File: src/rtl/mdu_if.sv
// Handshake and result bundle between EX control and the
// iterative multiply/divide unit.
interface mdu_if #(
   parameter int WIDTH = 32
);
   logic             start;
   logic [1:0]       op;
   logic [WIDTH-1:0] a;
   logic [WIDTH-1:0] b;
   logic             abort;
   logic             hi_we;
   logic             lo_we;
   logic             busy;
   logic             done;
   logic             div_zero;
   logic [WIDTH-1:0] hi;
   logic [WIDTH-1:0] lo;

   modport master (
      output start, op, a, b, abort, hi_we, lo_we,
      input  busy, done, div_zero, hi, lo
   );

   modport slave (
      input  start, op, a, b, abort, hi_we, lo_we,
      output busy, done, div_zero, hi, lo
   );
endinterface

File: src/rtl/mul_div_unit.sv
// Iterative MULT/MULTU/DIV/DIVU unit with HI/LO registers.
// One shift-add or restoring-subtract step per clock.
module mul_div_unit #(
   parameter int WIDTH = 32
) (
   input logic clk,
   input logic rst_n,
   mdu_if.slave bus
);
   localparam int CW = $clog2(WIDTH);
   localparam logic [CW-1:0] LAST = CW'(WIDTH - 1);

   typedef enum logic [1:0] {
      IDLE = 2'd0,
      CALC = 2'd1,
      FIX  = 2'd2
   } state_t;

   state_t state, state_n;

   logic             busy, load, step, fix_wr, cancel;
   logic [CW-1:0]    cnt;
   logic             is_div, neg_lo, neg_hi, dz, dz_prev;
   logic [WIDTH-1:0] opnd;
   logic [2*WIDTH-1:0] acc;
   logic [WIDTH-1:0] rem;
   logic [WIDTH-1:0] hi_r, lo_r;
   logic             done_r, div_zero_r;

   logic             sgn, sa, sb;
   logic [WIDTH-1:0] a_mag, b_mag;
   logic [WIDTH:0]   sum;
   logic [WIDTH:0]   rsh;
   logic             ge;
   logic [2*WIDTH-1:0] acc_n, prod;
   logic [WIDTH-1:0] rem_n, quo, rmd;
   logic             wr_hi, wr_lo;

   always_ff @(posedge clk or negedge rst_n) begin
      if (!rst_n) state <= IDLE;
      else        state <= state_n;
   end

   always_comb begin
      state_n = state;
      unique case (state)
         IDLE: if (bus.start) state_n = CALC;
         CALC: begin
            if (bus.abort)        state_n = IDLE;
            else if (cnt == LAST) state_n = FIX;
         end
         FIX:     state_n = IDLE;
         default: state_n = IDLE;
      endcase
   end

   always_comb begin
      busy   = 1'b0;
      load   = 1'b0;
      step   = 1'b0;
      fix_wr = 1'b0;
      cancel = 1'b0;
      unique case (state)
         IDLE: load = bus.start;
         CALC: begin
            busy   = 1'b1;
            step   = !bus.abort;
            cancel = bus.abort;
         end
         FIX: begin
            busy   = 1'b1;
            fix_wr = !bus.abort;
            cancel = bus.abort;
         end
         default: ;
      endcase
   end

   // Operand conditioning at launch; op[0]=1 selects unsigned.
   always_comb begin
      sgn   = !bus.op[0];
      sa    = sgn & bus.a[WIDTH-1];
      sb    = sgn & bus.b[WIDTH-1];
      a_mag = sa ? -bus.a : bus.a;
      b_mag = sb ? -bus.b : bus.b;
      wr_hi = (state == IDLE) && !bus.start && bus.hi_we;
      wr_lo = (state == IDLE) && !bus.start && bus.lo_we;
   end

   // Mult keeps the multiplier in acc[W-1:0]; div keeps the dividend there
   // and shifts quotient bits in from the bottom.
   always_comb begin
      sum   = {1'b0, acc[2*WIDTH-1:WIDTH]} + {1'b0, (acc[0] ? opnd : '0)};
      rsh   = {rem, acc[WIDTH-1]};
      ge    = rsh >= {1'b0, opnd};
      rem_n = ge ? (rsh[WIDTH-1:0] - opnd) : rsh[WIDTH-1:0];
      if (is_div) acc_n = {acc[2*WIDTH-1:WIDTH], acc[WIDTH-2:0], ge};
      else        acc_n = {sum, acc[WIDTH-1:1]};
      prod = neg_lo ? -acc : acc;
      quo  = dz ? '1 : (neg_lo ? -acc[WIDTH-1:0] : acc[WIDTH-1:0]);
      rmd  = neg_hi ? -rem : rem;
   end

   always_ff @(posedge clk or negedge rst_n) begin
      if (!rst_n) begin
         cnt        <= '0;
         is_div     <= 1'b0;
         neg_lo     <= 1'b0;
         neg_hi     <= 1'b0;
         dz         <= 1'b0;
         dz_prev    <= 1'b0;
         opnd       <= '0;
         acc        <= '0;
         rem        <= '0;
         hi_r       <= '0;
         lo_r       <= '0;
         done_r     <= 1'b0;
         div_zero_r <= 1'b0;
      end else begin
         done_r <= fix_wr;
         if (load) begin
            cnt        <= '0;
            is_div     <= bus.op[1];
            neg_lo     <= sa ^ sb;
            neg_hi     <= sa;
            dz         <= bus.op[1] && (bus.b == '0);
            opnd       <= bus.op[1] ? b_mag : a_mag;
            acc        <= {{WIDTH{1'b0}}, (bus.op[1] ? a_mag : b_mag)};
            rem        <= '0;
            dz_prev    <= div_zero_r;
            div_zero_r <= 1'b0;
         end
         if (wr_hi) hi_r <= bus.a;
         if (wr_lo) lo_r <= bus.a;
         if (step) begin
            acc <= acc_n;
            rem <= rem_n;
            cnt <= cnt + 1'b1;
         end
         if (fix_wr) begin
            hi_r       <= is_div ? rmd : prod[2*WIDTH-1:WIDTH];
            lo_r       <= is_div ? quo : prod[WIDTH-1:0];
            div_zero_r <= dz;
         end
         // A flushed op must leave div_zero as it was before launch.
         if (cancel) div_zero_r <= dz_prev;
      end
   end

   assign bus.busy     = busy;
   assign bus.done     = done_r;
   assign bus.div_zero = div_zero_r;
   assign bus.hi       = hi_r;
   assign bus.lo       = lo_r;
endmodule

File: src/flat_wrapper.sv
// flat-port wrapper written by rule: the top's interface ports become plain ports
module mul_div_unit_flat 
#(
   parameter int WIDTH = 32
)
  (clk, rst_n, bus_start, bus_op, bus_a, bus_b, bus_abort, bus_hi_we, bus_lo_we, bus_busy, bus_done, bus_div_zero, bus_hi, bus_lo);
  mdu_if #(.WIDTH(WIDTH)) bus_i ();
  input logic clk;
  input logic rst_n;
  input wire logic [$bits(bus_i.start)-1:0] bus_start;
  input wire logic [$bits(bus_i.op)-1:0] bus_op;
  input wire logic [$bits(bus_i.a)-1:0] bus_a;
  input wire logic [$bits(bus_i.b)-1:0] bus_b;
  input wire logic [$bits(bus_i.abort)-1:0] bus_abort;
  input wire logic [$bits(bus_i.hi_we)-1:0] bus_hi_we;
  input wire logic [$bits(bus_i.lo_we)-1:0] bus_lo_we;
  output wire logic [$bits(bus_i.busy)-1:0] bus_busy;
  output wire logic [$bits(bus_i.done)-1:0] bus_done;
  output wire logic [$bits(bus_i.div_zero)-1:0] bus_div_zero;
  output wire logic [$bits(bus_i.hi)-1:0] bus_hi;
  output wire logic [$bits(bus_i.lo)-1:0] bus_lo;
  assign bus_i.start = bus_start;
  assign bus_i.op = bus_op;
  assign bus_i.a = bus_a;
  assign bus_i.b = bus_b;
  assign bus_i.abort = bus_abort;
  assign bus_i.hi_we = bus_hi_we;
  assign bus_i.lo_we = bus_lo_we;
  assign bus_busy = bus_i.busy;
  assign bus_done = bus_i.done;
  assign bus_div_zero = bus_i.div_zero;
  assign bus_hi = bus_i.hi;
  assign bus_lo = bus_i.lo;
  mul_div_unit #(.WIDTH(WIDTH)) u_core (.clk(clk), .rst_n(rst_n), .bus(bus_i));
endmodule
File: config.mk
export PLATFORM = asap7
export DESIGN_NAME = mul_div_unit_flat
export DESIGN_NICKNAME = d
export VERILOG_FILES = /design/src/rtl/mdu_if.sv /design/src/rtl/mul_div_unit.sv /design/src/flat_wrapper.sv
export SDC_FILE = /design/constraint.sdc
export NUM_CORES = 1
export LEC_CHECK = 0
export BUFFER_PORTS_ARGS = -buffer_cell BUFx2_ASAP7_75t_R
export CORE_AREA = 1.2 1.2 27.6 27.8
export CORNER = WC
export CTS_BUF_LIST = BUFx16f_ASAP7_75t_R
export DETAILED_ROUTE_END_ITERATION = 10
export DIE_AREA = 0 0 28.8 29
export PLACE_DENSITY_LB_ADDON = 0.08
export SETUP_SLACK_MARGIN = 50.0
export SLEW_MARGIN = 20
export SYNTH_ARGS = -nofsm -noshare
export SYNTH_HDL_FRONTEND = slang
export SYNTH_SLANG_ARGS = --single-unit
File: constraint.sdc
# times in ps, capacitances in fF
create_clock -name clk -period 569 [get_ports clk]
set_input_delay 56.9 -clock clk [delete_from_list [all_inputs] [get_ports clk]]
set_output_delay 56.9 -clock clk [all_outputs]
set_load 3 [all_outputs]
File: asap7_excerpts/config.mk
# Excerpt of asap7/config.mk
# The design's config.mk overrides what is set with ?=.
export DONT_USE_CELLS          = *x1p*_ASAP7* *xp*_ASAP7*
export DONT_USE_CELLS          += SDF* ICG*
export IO_PLACER_H             ?= M4
export IO_PLACER_V             ?= M5
export PLACE_DENSITY ?= 0.60
export MIN_ROUTING_LAYER       ?= M2
export MIN_CLK_ROUTING_LAYER   ?= M4
export MAX_ROUTING_LAYER       ?= M7
File: asap7_excerpts/tech.lef
# Excerpt of asap7/lef/asap7_tech_1x_201209.lef
LAYER M2
  TYPE ROUTING ;
  DIRECTION HORIZONTAL ;
  WIDTH 0.018 ;
  PITCH 0.045 0.036 ;
END M2
LAYER M3
  TYPE ROUTING ;
  DIRECTION VERTICAL ;
  PITCH 0.036 ;
  WIDTH 0.018 ;
END M3
LAYER M4
  TYPE ROUTING ;
  DIRECTION HORIZONTAL ;
  PITCH 0.048 ;
  WIDTH 0.024 ;
END M4
LAYER M5
  TYPE ROUTING ;
  DIRECTION VERTICAL ;
  PITCH 0.048 ;
  WIDTH 0.024 ;
END M5
LAYER M6
  TYPE ROUTING ;
  DIRECTION HORIZONTAL ;
  PITCH 0.064 ;
  WIDTH 0.032 ;
END M6
LAYER M7
  TYPE ROUTING ;
  DIRECTION VERTICAL ;
  PITCH 0.064 ;
  WIDTH 0.032 ;
  TYPE ROUTING ;
  DIRECTION VERTICAL ;
END M7
# Excerpt of asap7/lef/asap7sc7p5t_28_R_1x_220121a.lef
SITE asap7sc7p5t
  CLASS CORE ;
  SIZE 0.054 BY 0.270 ;
END asap7sc7p5t
File: asap7_excerpts/setRC.tcl
# Excerpt of asap7/setRC.tcl
# Resistance in kohm and capacitance in fF, per um of wire. Final timing uses extracted values instead.
set_layer_rc -layer M2 -resistance 4.62311E-02 -capacitance 1.84542E-01
set_layer_rc -layer M3 -resistance 3.63251E-02 -capacitance 1.53955E-01
set_layer_rc -layer M4 -resistance 2.03083E-02 -capacitance 1.89434E-01
set_layer_rc -layer M5 -resistance 1.93005E-02 -capacitance 1.71593E-01
set_layer_rc -layer M6 -resistance 1.18619E-02 -capacitance 1.76146E-01
set_layer_rc -layer M7 -resistance 1.25311E-02 -capacitance 1.47030E-01
set_wire_rc -signal -resistance 3.23151E-02 -capacitance 1.73323E-01
set_wire_rc -clock -resistance 5.13971E-02 -capacitance 1.44549E-01
File: asap7_excerpts/cells.lib
/* An excerpt, not the whole library; the values are those that the flow read. Cells: for some kinds
   of gate, the type with the most instances after synthesis of run 1. It also covers part of the
   worst setup path after layout of run 1. Some of that path's arcs have their delay table, with
   only the index points near the path's slews and loads. Of an arc's conditions, only those that
   set its delay on the path are kept. Units and nominal conditions, the same in each file, are
   given once. Everything else is left out. */
/* asap7/lib/NLDM/asap7sc7p5t_AO_RVT_SS_nldm_211120.lib.gz */
library (asap7sc7p5t_AO_RVT_SS_nldm_211120) {
  delay_model : table_lookup;
  capacitive_load_unit (1,ff);
  leakage_power_unit : "1pW";
  time_unit : "1ps";
  voltage_unit : "1V";
  nom_temperature : 100;
  nom_voltage : 0.63;
  operating_conditions (PVT_0P63V_100C) {
    process : 1;
    temperature : 100;
    voltage : 0.63;
  }
  lu_table_template (delay_template_7x7_x1) {
    variable_1 : input_net_transition;
    variable_2 : total_output_net_capacitance;
  }
  cell (AO21x1_ASAP7_75t_R) {
    area : 0.08748;
    leakage_power () {
      value : 1595.57;
    }
    pin (Y) {
      direction : output;
      function : "(A1 * A2) + (B)";
    }
    pin (A1) {
      direction : input;
      capacitance : 0.514506;
      rise_capacitance : 0.514506;
      fall_capacitance : 0.50706;
    }
    pin (A2) {
      direction : input;
      capacitance : 0.528252;
      rise_capacitance : 0.528014;
      fall_capacitance : 0.528252;
    }
    pin (B) {
      direction : input;
      capacitance : 0.529141;
      rise_capacitance : 0.525341;
      fall_capacitance : 0.529141;
    }
  }
  cell (AO32x1_ASAP7_75t_R) {
    area : 0.11664;
    pin (Y) {
      direction : output;
      function : "(A1 * A2 * A3) + (B1 * B2)";
      timing () {
        related_pin : "A3";
        timing_sense : positive_unate;
        timing_type : combinational;
        when : "(A1 * A2 * B1 * !B2)";
        cell_rise (delay_template_7x7_x1) {
          index_1 ("10, 20");
          index_2 ("0.72, 1.44, 2.88");
          values ( \
            "34.5884, 40.4984, 50.7772", \
            "36.7287, 42.633, 52.9088" \
          );
        }
      }
    }
    pin (A1) {
      direction : input;
      capacitance : 0.466978;
      rise_capacitance : 0.464106;
      fall_capacitance : 0.466978;
    }
    pin (A2) {
      direction : input;
      capacitance : 0.382854;
      rise_capacitance : 0.382854;
      fall_capacitance : 0.380172;
    }
    pin (A3) {
      direction : input;
      capacitance : 0.431154;
      rise_capacitance : 0.431154;
      fall_capacitance : 0.427334;
    }
    pin (B1) {
      direction : input;
      capacitance : 0.415392;
      rise_capacitance : 0.415392;
      fall_capacitance : 0.415157;
    }
    pin (B2) {
      direction : input;
      capacitance : 0.373094;
      rise_capacitance : 0.373094;
      fall_capacitance : 0.368904;
    }
  }
}
/* asap7/lib/NLDM/asap7sc7p5t_INVBUF_RVT_SS_nldm_220122.lib.gz */
library (asap7sc7p5t_INVBUF_RVT_SS_nldm_211120) {
  cell (BUFx2_ASAP7_75t_R) {
    area : 0.0729;
    leakage_power () {
      value : 1885.9;
    }
    pin (Y) {
      direction : output;
      function : "A";
    }
    pin (A) {
      direction : input;
      capacitance : 0.5065;
      rise_capacitance : 0.5065;
      fall_capacitance : 0.506375;
    }
  }
  cell (INVx1_ASAP7_75t_R) {
    area : 0.04374;
    leakage_power () {
      value : 707.158;
    }
    pin (Y) {
      direction : output;
      function : "!A";
    }
    pin (A) {
      direction : input;
      capacitance : 0.578766;
      rise_capacitance : 0.578766;
      fall_capacitance : 0.578112;
    }
  }
}
/* asap7/lib/NLDM/asap7sc7p5t_OA_RVT_SS_nldm_211120.lib.gz */
library (asap7sc7p5t_OA_RVT_SS_nldm_211120) {
  lu_table_template (delay_template_7x7_x1) {
    variable_1 : input_net_transition;
    variable_2 : total_output_net_capacitance;
  }
  cell (OAI21x1_ASAP7_75t_R) {
    area : 0.11664;
    pin (Y) {
      direction : output;
      function : "(!A1 * !A2) + (!B)";
      timing () {
        related_pin : "B";
        timing_sense : negative_unate;
        timing_type : combinational;
        when : "(!A1 * A2)";
        cell_fall (delay_template_7x7_x1) {
          index_1 ("20, 40, 80");
          index_2 ("1.44, 2.88");
          values ( \
            "19.6217, 26.0018", \
            "25.5968, 32.918", \
            "33.9448, 43.7124" \
          );
        }
      }
    }
    pin (A1) {
      direction : input;
      capacitance : 1.02824;
      rise_capacitance : 1.02824;
      fall_capacitance : 1.01848;
    }
    pin (A2) {
      direction : input;
      capacitance : 0.874367;
      rise_capacitance : 0.874367;
      fall_capacitance : 0.872499;
    }
    pin (B) {
      direction : input;
      capacitance : 1.16756;
      rise_capacitance : 1.16664;
      fall_capacitance : 1.16756;
    }
  }
}
/* asap7/lib/NLDM/asap7sc7p5t_SEQ_RVT_SS_nldm_220123.lib */
library (asap7sc7p5t_SEQ_RVT_SS_nldm_220123) {
  cell (DFFASRHQNx1_ASAP7_75t_R) {
    area : 0.37908;
    leakage_power () {
      value : 4004.39;
    }
    pin (QN) {
      direction : output;
      function : "IQN";
    }
    pin (CLK) {
      direction : input;
      capacitance : 0.433982;
      rise_capacitance : 0.433982;
      fall_capacitance : 0.433396;
    }
    pin (D) {
      direction : input;
      capacitance : 0.527811;
      rise_capacitance : 0.527811;
      fall_capacitance : 0.521693;
    }
    pin (RESETN) {
      direction : input;
      capacitance : 0.704025;
      rise_capacitance : 0.704025;
      fall_capacitance : 0.701066;
    }
    pin (SETN) {
      direction : input;
      capacitance : 1.02641;
      rise_capacitance : 1.02641;
      fall_capacitance : 1.0259;
    }
    ff (IQN,IQNN) {
      clear : "!SETN";
      clocked_on : "CLK";
      next_state : "!D";
      preset : "!RESETN";
    }
  }
}
/* asap7/lib/NLDM/asap7sc7p5t_SIMPLE_RVT_SS_nldm_211120.lib.gz */
library (asap7sc7p5t_SIMPLE_RVT_SS_nldm_211120) {
  lu_table_template (delay_template_7x7_x1) {
    variable_1 : input_net_transition;
    variable_2 : total_output_net_capacitance;
  }
  cell (OR3x1_ASAP7_75t_R) {
    area : 0.08748;
    pin (Y) {
      direction : output;
      function : "(A) + (B) + (C)";
      timing () {
        related_pin : "C";
        timing_sense : positive_unate;
        timing_type : combinational;
        cell_rise (delay_template_7x7_x1) {
          index_1 ("10, 20");
          index_2 ("0.72, 1.44, 2.88");
          values ( \
            "22.3247, 27.2784, 36.7692", \
            "25.8415, 30.7887, 40.28" \
          );
        }
      }
    }
    pin (A) {
      direction : input;
      capacitance : 0.549179;
      rise_capacitance : 0.549179;
      fall_capacitance : 0.548439;
    }
    pin (B) {
      direction : input;
      capacitance : 0.510903;
      rise_capacitance : 0.504309;
      fall_capacitance : 0.510903;
    }
    pin (C) {
      direction : input;
      capacitance : 0.511424;
      rise_capacitance : 0.50249;
      fall_capacitance : 0.511424;
    }
  }
  cell (XNOR2x2_ASAP7_75t_R) {
    area : 0.16038;
    leakage_power () {
      value : 3279.96;
    }
    pin (Y) {
      direction : output;
      function : "(A * B) + (!A * !B)";
      timing () {
        related_pin : "B";
        timing_sense : negative_unate;
        timing_type : combinational;
        when : "!A";
        cell_rise (delay_template_7x7_x1) {
          index_1 ("10, 20");
          index_2 ("1.44, 2.88");
          values ( \
            "43.8185, 49.056", \
            "46.7809, 52.0103" \
          );
        }
      }
    }
    pin (A) {
      direction : input;
      capacitance : 0.902191;
      rise_capacitance : 0.901377;
      fall_capacitance : 0.902191;
    }
    pin (B) {
      direction : input;
      capacitance : 0.858791;
      rise_capacitance : 0.858791;
      fall_capacitance : 0.773648;
    }
  }
}
# ---- Use of the excerpt's cells after synthesis of run 1
# cell n area_um2
set synth_cell_usage {}
lappend synth_cell_usage {AO21x1 234 20.470}
lappend synth_cell_usage {XNOR2x2 225 36.086}
lappend synth_cell_usage {BUFx2 207 15.090}
lappend synth_cell_usage {DFFASRHQNx1 206 78.090}
lappend synth_cell_usage {INVx1 194 8.486}
lappend synth_cell_usage {OR3x1 111 9.710}
lappend synth_cell_usage {AO32x1 39 4.549}
lappend synth_cell_usage {OAI21x1 39 4.549}
lappend synth_cell_usage {{types not in the excerpt (37)} 1201 133.582}
lappend synth_cell_usage {total 2456 310.612}

# ---- Worst setup path after layout of run 1, arc by arc
# Loads are pin plus wire capacitance. Wire resistance can move a delay away from a plain table lookup.
dict set report layout_launch {
  kind {reg2reg}
  launch_clock_arrival_ps 102.9
}
# cell arc edge_in_out wire_delay_in_ps input_transition_ps load_cap_fF cell_delay_ps out_arrival_ps
set layout_arcs {}
lappend layout_arcs {DFFASRHQNx1 {CLK -> QN} {rise -> rise} 0.0 20.0 2.78 101.5 204.4}
lappend layout_arcs {BUFx6f {A -> Y} {rise -> rise} 0.2 61.3 10.48 45.8 250.4}
lappend layout_arcs {BUFx6f {A -> Y} {rise -> rise} 0.6 34.5 2.84 30.8 281.8}
lappend layout_arcs {OR3x1 {C -> Y} {rise -> rise} 0.2 13.6 1.77 30.7 312.6}
lappend layout_arcs {AND5x2 {A -> Y} {rise -> rise} 0.2 32.1 1.20 51.7 364.5}
lappend layout_arcs {OAI21x1 {B -> Y} {rise -> fall} 0.1 24.3 2.15 24.0 388.6}
lappend layout_arcs {AO32x1 {B2 -> Y} {fall -> fall} 0.5 29.8 3.40 66.9 456.0}
lappend layout_arcs {OR3x1 {B -> Y} {fall -> fall} 0.6 45.8 2.45 62.7 519.4}
lappend layout_arcs {AND3x4 {A -> Y} {fall -> fall} 0.4 37.1 4.03 48.5 568.3}
lappend layout_arcs {OA21x2 {A1 -> Y} {fall -> fall} 0.7 22.3 0.85 38.2 607.3}
lappend layout_arcs {XNOR2x2 {B -> Y} {fall -> rise} 0.1 14.6 0.49 41.7 649.1}
lappend layout_arcs {AO32x1 {A3 -> Y} {rise -> rise} 0.0 13.1 0.73 35.3 684.4}
dict set report layout_path_end {
  arrival_time_ps 684.5
  t_required_ps 634.2
  path_slack_ps -50.3
}

==> results.json, run 1 <==
{
  "core_um2": 690,
  "required_ps": 634,
  "grt_use_total_pct": 14.4,
  "ys_seq_area_share_pct": 25.1,
  "syn_avg_cell_area_um2": 0.126,
  "clock_skew_ps": 12.5,
  "pre_cts_ws_ps": -54.0,
  "worst_pin_slew_ps": 236,
  "clkLatencyLatePin_ps": 104,
  "syn_inst": 2456,
  "synth_top_area_share_pct": 25.1,
  "synth-simple-area-share_pct": 21.8,
  "viasPerCell": 8.22,
  "grt_use_m3_pct": 31.2,
  "clkTransAtPathRegs_ps": 21,
  "via_count": 27800,
  "grt_pass1_vias": 24200,
  "ant_nets": 0,
  "drt_iter0_drc": 670,
  "final.period_utilization_pct": 109,
  "design.portCount": 139,
  "dieArea_um2": 835,
  "hp-class": "primary input to flop",
  "nFillCells": 3835,
  "fin_util_pct": 54.5,
  "grt_pass1_wl_mm": 14.8,
  "cts_sinks": 206,
  "p_leak_nw": 4670,
  "fmax_ghz": 1.61,
  "violations": "setup timing",
  "post_drt_wl_per_cell_um": 3.07,
  "yosysWarnings": 1,
  "synth.area.top_cells": "DFFASRHQNx1, XNOR2x2, AO21x1",
  "die_y_um": 29,
  "synthAdderAreaFrac_pct": 1.42,
  "async_flop_share_pct": 100,
  "worstSetupPathType": "flop to flop",
  "clock-root-buffer": "BUFx16f",
  "grt_max_degree": 75,
  "wl_mm": 10.4,
  "tns_ps": -2020,
  "h-tree-depth": 1,
  "finalMaxSlewViolations": 0,
  "use_m2_pct": 32.7,
  "grt_setup_unrepaired": "yes",
  "min_period_ps": 619,
  "slew_headroom_pct": 26.3,
  "synth_top_area_cell": "DFFASRHQNx1",
  "drc": 0,
  "max-vdd-ir-drop_v": 0.00354,
  "synth-main-ff-cell": "DFFASRHQNx1",
  "m4_usage_pct": 3.23,
  "io_buffers": 138,
  "route.m3.wl_mm": 5.29,
  "powerDensity_nw_per_um2": 5410,
  "dr_wl_m4_mm": 1.20,
  "busiest_layer": "M2",
  "ff2ff_setup_slack_ps": -50,
  "netlist_area_um2": 311,
  "cp_max_fo": 7,
  "initial_utilization_pct": 45.0,
  "setup-violations-final": 79,
  "ys_types": 45,
  "clockBufferDepth": 3,
  "timing.final.ws_setup_ps": -50.3,
  "cp_data_arrival_time_ps": 684,
  "rows": 97,
  "drive_above_1_share_pct": 50.6,
  "drt-m2-wl_mm": 3.65,
  "final_hold_viol_count": 0,
  "layout_common_cells": "BUFx2, AO21x1, XNOR2x2, DFFASRHQNx1, TIEHIx1",
  "synth-xor-area-share_pct": 14.3,
  "cts_buffers": 17,
  "routabilityCongestion": 0.650,
  "status": "finished, violations left",
  "dr.pass1.iters": 4,
  "hold_ws_ps": 7.38,
  "cts_tree": "built",
  "dp_hpwl_mm": 8.06,
  "synth_compound_area_share_pct": 29.4,
  "ys_seq_elements": 206,
  "end_kind": "flop",
  "synth_comb_area_leader": "compound AO/OA/AOI/OAI gates",
  "antennaDiodeCount": 0,
  "nNetsFinal": 3210,
  "layout.cells.most_common": "BUFx2",
  "crit_path_start_kind": "flop",
  "max_cap_viol_count": 0,
  "die-width_um": 28.8,
  "syn_to_final_growth_pct": 21.2,
  "overflow": 0
}
state kept, by name, indices dropped and copies added (netlist names):
signal / count
u_core.acc: 64
u_core.bus.div_zero: 1
u_core.bus.done: 1
u_core.bus.hi: 32
u_core.bus.lo: 32
u_core.cnt: 5
u_core.dz: 1
u_core.dz_prev: 1
u_core.is_div: 1
u_core.neg_hi: 1
u_core.neg_lo: 1
u_core.opnd: 32
u_core.rem: 32
u_core.state: 2
routing by layer:
layer / up-vias / part of all wire (%)
M7: - / 0
M5: 2 / 2.4
M1: 9820 / -
M4: 220 / 12
M3: 2060 / 51
M6: 0 / 0
M2: 15700 / 35
per-stage QoR:
stage / cells / cell area [um2] / power (mW)
5_1_grt: 3386 / 376 / 2.10
3_5_place_dp: 3299 / 361 / 1.68
2_1_floorplan: 2661 / 324 / 1.38
6_report: 3386 / 376 / 2.04
3_3_place_gp: 3299 / 361 / 1.67
4_1_cts: 3369 / 374 / 2.01
worst paths after layout:
| path | cells after the start | to | from |
|---|---|---|---|
| min in group asynchronous | 3 | u_core.opnd[26]$_DFFE_PN0P_ | rst_n |
| worst min register to register | 1 | u_core.dz$_DFFE_PN0P_ | u_core.dz$_DFFE_PN0P_ |
| worst min-delay path | 2 | u_core.bus.hi[20]$_DFFE_PN0P_ | bus_a[20] |
| worst max-delay path | 11 | u_core.acc[50]$_DFFE_PN0P_ | u_core.acc[0]$_DFFE_PN0P_ |
| max in group asynchronous | 4 | u_core.acc[38]$_DFFE_PN0P_ | rst_n |
| worst max register to register | 11 | u_core.acc[50]$_DFFE_PN0P_ | u_core.acc[0]$_DFFE_PN0P_ |
cell type report:
| cell class | instances | area, um2 | area share [%] |
|---|---|---|---|
| multi-input cells | 1833 | 211 | 56.1 |
| flip-flops and latches | 206 | 78.1 | 20.8 |
| repair buffers | 679 | 55.8 | 14.8 |
| tie cells | 206 | 9.01 | 2.39 |
| inverters | 194 | 8.81 | 2.34 |
| well taps | 243 | 7.09 | 1.88 |
| clock buffers | 17 | 5.45 | 1.45 |
| clock inverters | 8 | 0.802 | 0.213 |
power by group:
group	internal (mW)	total, mW	leakage, nW	switching, mW
logic	0.661	1.30	4080	0.630
registers	0.372	0.433	457	0.0603
clock network	0.165	0.308	130	0.143
total	1.20	2.04	4670	0.833
synthesized netlist by cell type (7+ instances only):
cell type and instances:
INVx1 194, NAND3x1 7, AND2x2 155, AO221x1 50
AND5x1 17, XNOR2x2 225, DFFASRHQNx1 206, XOR2x2 49
AOI22x1 7, BUFx2 207, BUFx3 13, AND4x1 59
AO21x1 234, OAI21x1 39, OA21x2 151, AOI221x1 7
AOI211x1 11, AOI21x1 36, NAND2x1 135, OA211x2 95
OR3x1 111, OR2x2 57, AO22x1 34, OA22x2 12
AO222x2 16, OR4x1 27, MAJx2 32, AND3x1 71
AO31x2 13, NOR2x1 89, OA31x2 8, AO32x1 39
OAI22x1 22
worst max-delay path: stages (launching register included):
cell,delay (ps)
DFFASRHQNx1,102
BUFx6f,46
BUFx6f,31
OR3x1,31
AND5x2,52
OAI21x1,24
AO32x1,67
OR3x1,63
AND3x4,49
OA21x2,38
XNOR2x2,42
AO32x1,35
what timing repair did:
action	in CTS	in global routing
cloned	2	0
pin swaps	91	55
resized for setup	94	28
setup buffers	38	17
hold buffers	5	0
hold endpoints to repair	60	0
setup endpoints to repair	103	108
cell families after synthesis:
kind of cell	after synthesis
AND/OR/NAND/NOR	739
other	1
flip-flops	206
adder cells (fa/ha/maj)	33
buffers and inverters	416
XOR/XNOR	276
AO/OA/AOI/OAI	785
Note: power is estimated with default switching activity, not from simulation.
==> run 2, diff against run 1 <==
--- a/config.mk
+++ b/config.mk
@@ -6,11 +6,12 @@
 export NUM_CORES = 1
 export LEC_CHECK = 0
 export BUFFER_PORTS_ARGS = -buffer_cell BUFx2_ASAP7_75t_R
-export CORE_AREA = 1.2 1.2 27.6 27.8
+export CORE_AREA = 1.2 1.2 33.5 33.7
 export CORNER = WC
 export CTS_BUF_LIST = BUFx16f_ASAP7_75t_R
 export DETAILED_ROUTE_END_ITERATION = 10
-export DIE_AREA = 0 0 28.8 29
+export DIE_AREA = 0 0 34.7 34.9
+export GPL_TIMING_DRIVEN = 0
 export PLACE_DENSITY_LB_ADDON = 0.08
 export SETUP_SLACK_MARGIN = 50.0
 export SLEW_MARGIN = 20
==> run 2 against run 1 <==
The run still ends with setup timing unresolved. Final area up 0.25%. Critical path depth grew 1. Sequential share of layout area fell by 0.051 points. Utilization decreased by 18 points. Setup slack got worse by 16 ps. First-iteration DRC count is 3.0% lower. Die area rose by 45%. Sequential power is 2% lower. Worst hold slack gained 0.43 ps. Critical path type unchanged. Critical endpoint unchanged. Largest cell class unchanged.
==> results.json, run 2 (synthesis gave the netlist of run 1 again) <==
{
  "status": "finished, violations left",
  "violations": "setup timing",
  "largest_register_ffs": 64,
  "core_um2": 1040,
  "nNetsFinal": 3103,
  "final_cell_area_um2": 377,
  "internal_power_mw": 1.19,
  "hp-class": "primary input to flop",
  "syn_to_final_growth_pct": 21.5,
  "dr_wl_m4_mm": 1.41,
  "cts_sinks": 206,
  "layout.cells.most_common": "BUFx2",
  "h-tree-depth": 1,
  "grt_setup_unrepaired": "yes",
  "max-vdd-ir-drop_v": 0.00286,
  "top_register": "u_core.acc",
  "use_m2_pct": 30.4,
  "grt_use_total_pct": 12.4,
  "dpl_cell_area_um2": 344,
  "io_buffers": 138,
  "crit_path_start_kind": "flop",
  "design.portCount": 139,
  "post_drt_wl_per_cell_um": 3.94,
  "die-width_um": 34.7,
  "drt-m2-wl_mm": 5.35,
  "p_seq_share_pct": 20.6,
  "initial_utilization_pct": 30.0,
  "cp_data_arrival_time_ps": 704,
  "clkLatencyLatePin_ps": 105,
  "grt_pass1_vias": 24000,
  "ant_nets": 0,
  "slew_headroom_pct": 51.2,
  "finalMaxSlewViolations": 0,
  "drt_iter0_drc": 650,
  "min_period_ps": 635,
  "die_y_um": 34.9,
  "cts_buffers": 17,
  "worst_pin_slew_ps": 156,
  "clockBufferDepth": 3,
  "via_count": 28300,
  "swShare_pct": 42.3,
  "m4_usage_pct": 4.13,
  "comb_power_share_pct": 63.9,
  "p_switching_mw": 0.873,
  "cp_max_fo": 7,
  "clock-root-buffer": "BUFx16f",
  "final_hold_viol_count": 0,
  "fin_util_pct": 36.4,
  "drc": 0,
  "timing.final.ws_setup_ps": -66.3,
  "pre_cts_ws_ps": -160,
  "setup-violations-final": 91,
  "viasPerCell": 8.47,
  "clkTransAtPathRegs_ps": 24,
  "total_power_mw": 2.06,
  "rows": 119,
  "nFillCells": 5310,
  "final.period_utilization_pct": 112,
  "dieArea_um2": 1210,
  "layout_common_cells": "BUFx2, AO21x1, XNOR2x2, DFFASRHQNx1, TIEHIx1",
  "multiInputGateArea_um2": 212,
  "routabilityCongestion": 0.637,
  "cts_tree": "built",
  "dr.pass1.iters": 7,
  "powerDensity_nw_per_um2": 5470,
  "max_cap_viol_count": 0,
  "antennaDiodeCount": 0,
  "dp_hpwl_mm": 10.3,
  "wl_mm": 13.2,
  "worstSetupPathType": "flop to flop",
  "tns_ps": -3253,
  "clkPwrFrac_pct": 15.5,
  "clock_skew_ps": 11.7,
  "p_leak_nw": 4730,
  "route.m3.wl_mm": 6.08,
  "regArea_um2": 78.1,
  "busiest_layer": "M2",
  "end_kind": "flop",
  "grt_pass1_wl_mm": 17.5,
  "fmax_ghz": 1.57,
  "overflow": 0,
  "drive_above_1_share_pct": 50.0,
  "grt_use_m3_pct": 24.2,
  "required_ps": 638,
  "grt_max_degree": 49
}
==> run 2: stage by stage <==
stage	std cells	hold WS, ps
global placement	3097	93.9
CTS	3279	0.0581
global route	3339	0.368
floorplan	2661	28.7
finish	3339	7.82
detailed placement	3103	73.2
==> run 2: critical path, cell delays in order (launching register included) <==
cell and delay, ps:
DFFASRHQNx1 92, BUFx6f 36, BUFx2 48, OAI22x1 37, OA21x2 49, OAI21x1 19, AO32x1 66, OR3x1 63
AND3x4 48, OA21x2 38, XNOR2x2 42, AO32x1 35, BUFx3 26
==> run 2: path summary, 6_finish.rpt <==
kind | start | end | slack, ps | depth (start not counted)
min in group asynchronous | rst_n | u_core.cnt[4]$_DFFE_PN0P_ | 17 | 3
max reg2reg | u_core.opnd[0]$_DFFE_PN0P_ | u_core.acc[50]$_DFFE_PN0P_ | -66 | 12
min reg2reg | u_core.dz$_DFFE_PN0P_ | u_core.dz$_DFFE_PN0P_ | 95 | 1
max in group asynchronous | rst_n | u_core.opnd[2]$_DFFE_PN0P_ | 415 | 4
max | u_core.opnd[0]$_DFFE_PN0P_ | u_core.acc[50]$_DFFE_PN0P_ | -66 | 12
min | bus_a[12] | u_core.bus.lo[12]$_DFFE_PN0P_ | 8 | 2
==> run 2: power groups by stage <==
stage	clock, mW	combinational [mW]	sequential [mW]
finish	0.319	1.32	0.425
global route	0.336	1.36	0.429
CTS	0.322	1.27	0.424
detailed placement	0	1.19	0.435
global placement	0	1.19	0.437
floorplan	0	0.954	0.422
==> run 2: metal layers <==
| metal | up-vias | share of wire [%] |
|---|---|---|
| M2 | 16500 | 41 |
| M4 | 211 | 11 |
| M3 | 1973 | 46 |
| M7 | - | 0 |
| M1 | 9611 | - |
| M6 | 0 | 0.11 |
| M5 | 5 | 2.4 |
==> run 2: cell type report <==
class / instances / area share (%)
flip-flops and latches: 206 / 20.7
repair buffers: 349 / 8.56
tie cells: 206 / 2.39
plain buffers: 222 / 5.67
well taps: 298 / 2.30
clock buffers: 17 / 1.45
inverters: 194 / 2.41
multi-input cells: 1834 / 56.3
clock inverters: 13 / 0.251
==> run 2: what timing repair did <==
item	4_1_cts	5_1_grt
hold buffers	14	0
gates cloned	3	3
hold endpoints to repair	53	0
pin swaps	133	126
setup buffers	129	57
setup endpoints to repair	166	141
==> run 3, diff against run 2 <==
--- a/config.mk
+++ b/config.mk
@@ -6,14 +6,16 @@
 export NUM_CORES = 1
 export LEC_CHECK = 0
 export BUFFER_PORTS_ARGS = -buffer_cell BUFx2_ASAP7_75t_R
-export CORE_AREA = 1.2 1.2 33.5 33.7
+export CORE_AREA = 1.2 1.2 26.3 26.5
 export CORNER = WC
 export CTS_BUF_LIST = BUFx16f_ASAP7_75t_R
 export DETAILED_ROUTE_END_ITERATION = 10
-export DIE_AREA = 0 0 34.7 34.9
+export DIE_AREA = 0 0 27.5 27.7
 export GPL_TIMING_DRIVEN = 0
+export MAX_ROUTING_LAYER = M5
 export PLACE_DENSITY_LB_ADDON = 0.08
 export SETUP_SLACK_MARGIN = 50.0
+export SKIP_LAST_GASP = 1
 export SLEW_MARGIN = 20
 export SYNTH_ARGS = -nofsm -noshare
 export SYNTH_HDL_FRONTEND = slang
==> run 3 against run 2 <==
The run still ends with setup timing unresolved. Global-route usage grew 9.3 points. Count of clock-buffer cells in the layout fell by 1. Clock skew is 4.4 ps higher. Final area shrank 3.0%. Critical path depth increased by 1. Final cell count down 5.0%.
==> results.json, run 3 (synthesis gave the netlist of run 1 again) <==
{
  "status": "finished, violations left",
  "violations": "setup timing",
  "clockBufferDepth": 3,
  "p_leak_nw": 4520,
  "design.portCount": 139,
  "via_count": 28300,
  "reg2reg_from": "u_core.opnd[0]$_DFFE_PN0P_",
  "grt_setup_unrepaired": "yes",
  "cts_buffers": 16,
  "end_kind": "flop",
  "final_hold_viol_count": 0,
  "layout.cells.most_common": "BUFx2",
  "dieArea_um2": 762,
  "cp_max_fo": 5,
  "slowest_delay_ps": 92,
  "slew_headroom_pct": 22.7,
  "swShare_pct": 42.0,
  "layout_common_cells": "BUFx2, AO21x1, XNOR2x2, DFFASRHQNx1, TIEHIx1",
  "rows": 93,
  "wl_mm": 11.1,
  "min_period_ps": 643,
  "crit_path_start_kind": "flop",
  "viasPerCell": 8.92,
  "clock_skew_ps": 16.1,
  "cts_sinks": 206,
  "ff2ff_setup_slack_ps": -74,
  "drt_iter0_drc": 836,
  "finalMaxSlewViolations": 0,
  "cp_num_buf_inv": 3,
  "p_seq_share_pct": 21.4,
  "nFillCells": 3564,
  "clkTransAtPathRegs_ps": 23,
  "crit_family": "compound AO/OA/AOI/OAI gates",
  "clock-root-buffer": "BUFx16f",
  "cts_tree": "built",
  "final.period_utilization_pct": 113,
  "initial_utilization_pct": 49.4,
  "drc": 0,
  "comb_power_share_pct": 63.3,
  "fmax_ghz": 1.56,
  "hp-class": "primary input to flop",
  "powerDensity_nw_per_um2": 5430,
  "clkPwrFrac_pct": 15.3,
  "nNetsFinal": 3050,
  "setup-violations-final": 90,
  "drive_above_1_share_pct": 48.7,
  "grt_use_total_pct": 21.7,
  "io_buffers": 138,
  "dr.pass1.iters": 4,
  "antennaDiodeCount": 0,
  "grt_max_degree": 52,
  "grt_pass1_wl_mm": 15.4,
  "largest_register_ffs": 64,
  "overflow": 0,
  "crit_chain": "BUFx6f, INVx4, AND2x4, FAx1, MAJx2, OA211x2, OR2x6, AO211x2, AO221x1, XNOR2x2, OR3x1, AO32x1, BUFx3",
  "crit_path_end": "u_core.rem[26]$_DFFE_PN0P_",
  "p_switching_mw": 0.835,
  "worstSetupPathDepth": 13,
  "r2r_cells": 13,
  "top_register": "u_core.acc",
  "cpMaxStageDelayCell": "DFFASRHQNx1",
  "die-width_um": 27.5,
  "hold_ws_ps": 3.70,
  "worst_pin_slew_ps": 247,
  "required_ps": 658,
  "core_um2": 629,
  "die_y_um": 27.7,
  "r2r-end": "u_core.rem[26]$_DFFE_PN0P_",
  "routabilityCongestion": 0.756,
  "worstSetupPathType": "flop to flop",
  "post_drt_wl_per_cell_um": 3.49,
  "max-vdd-ir-drop_v": 0.00208,
  "h-tree-depth": 1,
  "cp_data_arrival_time_ps": 731,
  "max_cap_viol_count": 0,
  "cp-startpoint": "u_core.opnd[0]$_DFFE_PN0P_",
  "syn_to_final_growth_pct": 17.8,
  "grt_pass1_vias": 23900,
  "internal_power_mw": 1.15,
  "timing.final.ws_setup_ps": -73.6,
  "clkLatencyLatePin_ps": 107,
  "tns_ps": -3465,
  "dp_hpwl_mm": 8.53,
  "ant_nets": 0
}
[run 3: cell count changes in the layout (fill, tap and decap cells not counted), moves of 4 or more]
| cell | delta |
|---|---|
| AND2x2 | +5 |
| NOR2x2 | -7 |
| BUFx4f | -11 |
| AND2x4 | -6 |
| BUFx12f | -11 |
| INVx3 | -5 |
| BUFx2 | -4 |
| INVx2 | +4 |
| BUFx3 | -15 |
| BUFx6f | -11 |
| NOR2x1 | +7 |
[run 3: per-stage QoR]
stage,cells,worst slack [ps],total power [mW],util [%],cell area [um2]
finish,3173,-73.6,1.99,58.1,366
floorplan,2661,-45.8,1.38,-,324
detailed placement,2989,-150,1.59,54.2,341
global route,3173,-83.1,2.03,58.1,366
CTS,3145,-66.8,1.95,57.6,362
global placement,2985,-185,1.59,53.9,339
[run 3: how the worst min path moves through the flow]
stage                     startpoint                       endpoint  slack [ps]  cells after the start
3_3_place_gp   u_core.dz$_DFFE_PN0P_          u_core.dz$_DFFE_PN0P_          98                      1
6_report                    bus_a[5]   u_core.bus.lo[5]$_DFFE_PN0P_           4                      2
2_1_floorplan                  rst_n      u_core.acc[0]$_DFFE_PN0P_          29                      0
4_1_cts                     bus_a[5]   u_core.bus.lo[5]$_DFFE_PN0P_         0.2                      2
3_5_place_dp                   rst_n     u_core.dz_prev$_DFFE_PN0P_          67                      1
5_1_grt                    bus_a[20]  u_core.bus.hi[20]$_DFFE_PN0P_           2                      2
[run 3: layout make-up]
cell class / count / area, um2 / area share, %
tie: 206 / 9.01 / 2.46
sequential: 206 / 78.1 / 21.3
tap: 186 / 5.42 / 1.48
multi-input combinational: 1833 / 211 / 57.8
inverter: 194 / 9.04 / 2.47
clock inverter: 12 / 1.34 / 0.367
clock buffer: 16 / 5.13 / 1.40
buffer: 222 / 20.3 / 5.54
timing repair buffer: 298 / 26.1 / 7.14
[run 3: routing by layer]
layer  track usage (%)  vias to the layer above  wire length, um
M1                   -                     9504                -
M2                37.9                    15700             3710
M3                33.8                     2767             5210
M4                6.33                      322             1800
M5                3.40                        0              365
M6                   -                        0                0
M7                   -                        -                0
[run 3: power by group through the flow]
stage,logic (mW),registers (mW),clock network (mW)
3_3_place_gp,1.15,0.435,0
5_1_grt,1.29,0.428,0.314
3_5_place_dp,1.16,0.434,0
2_1_floorplan,0.954,0.422,0
4_1_cts,1.22,0.424,0.304
6_report,1.26,0.425,0.304
[run 3: timing repair]
item                                    in CTS  in global routing
hold buffers                                 8                  0
endpoints found under the setup margin     157                128
gates resized for setup                    161                 40
setup buffers                              117                 27
pin swaps                                  103                 62
endpoints found under the hold margin       34                  0
cloned                                       3                  1
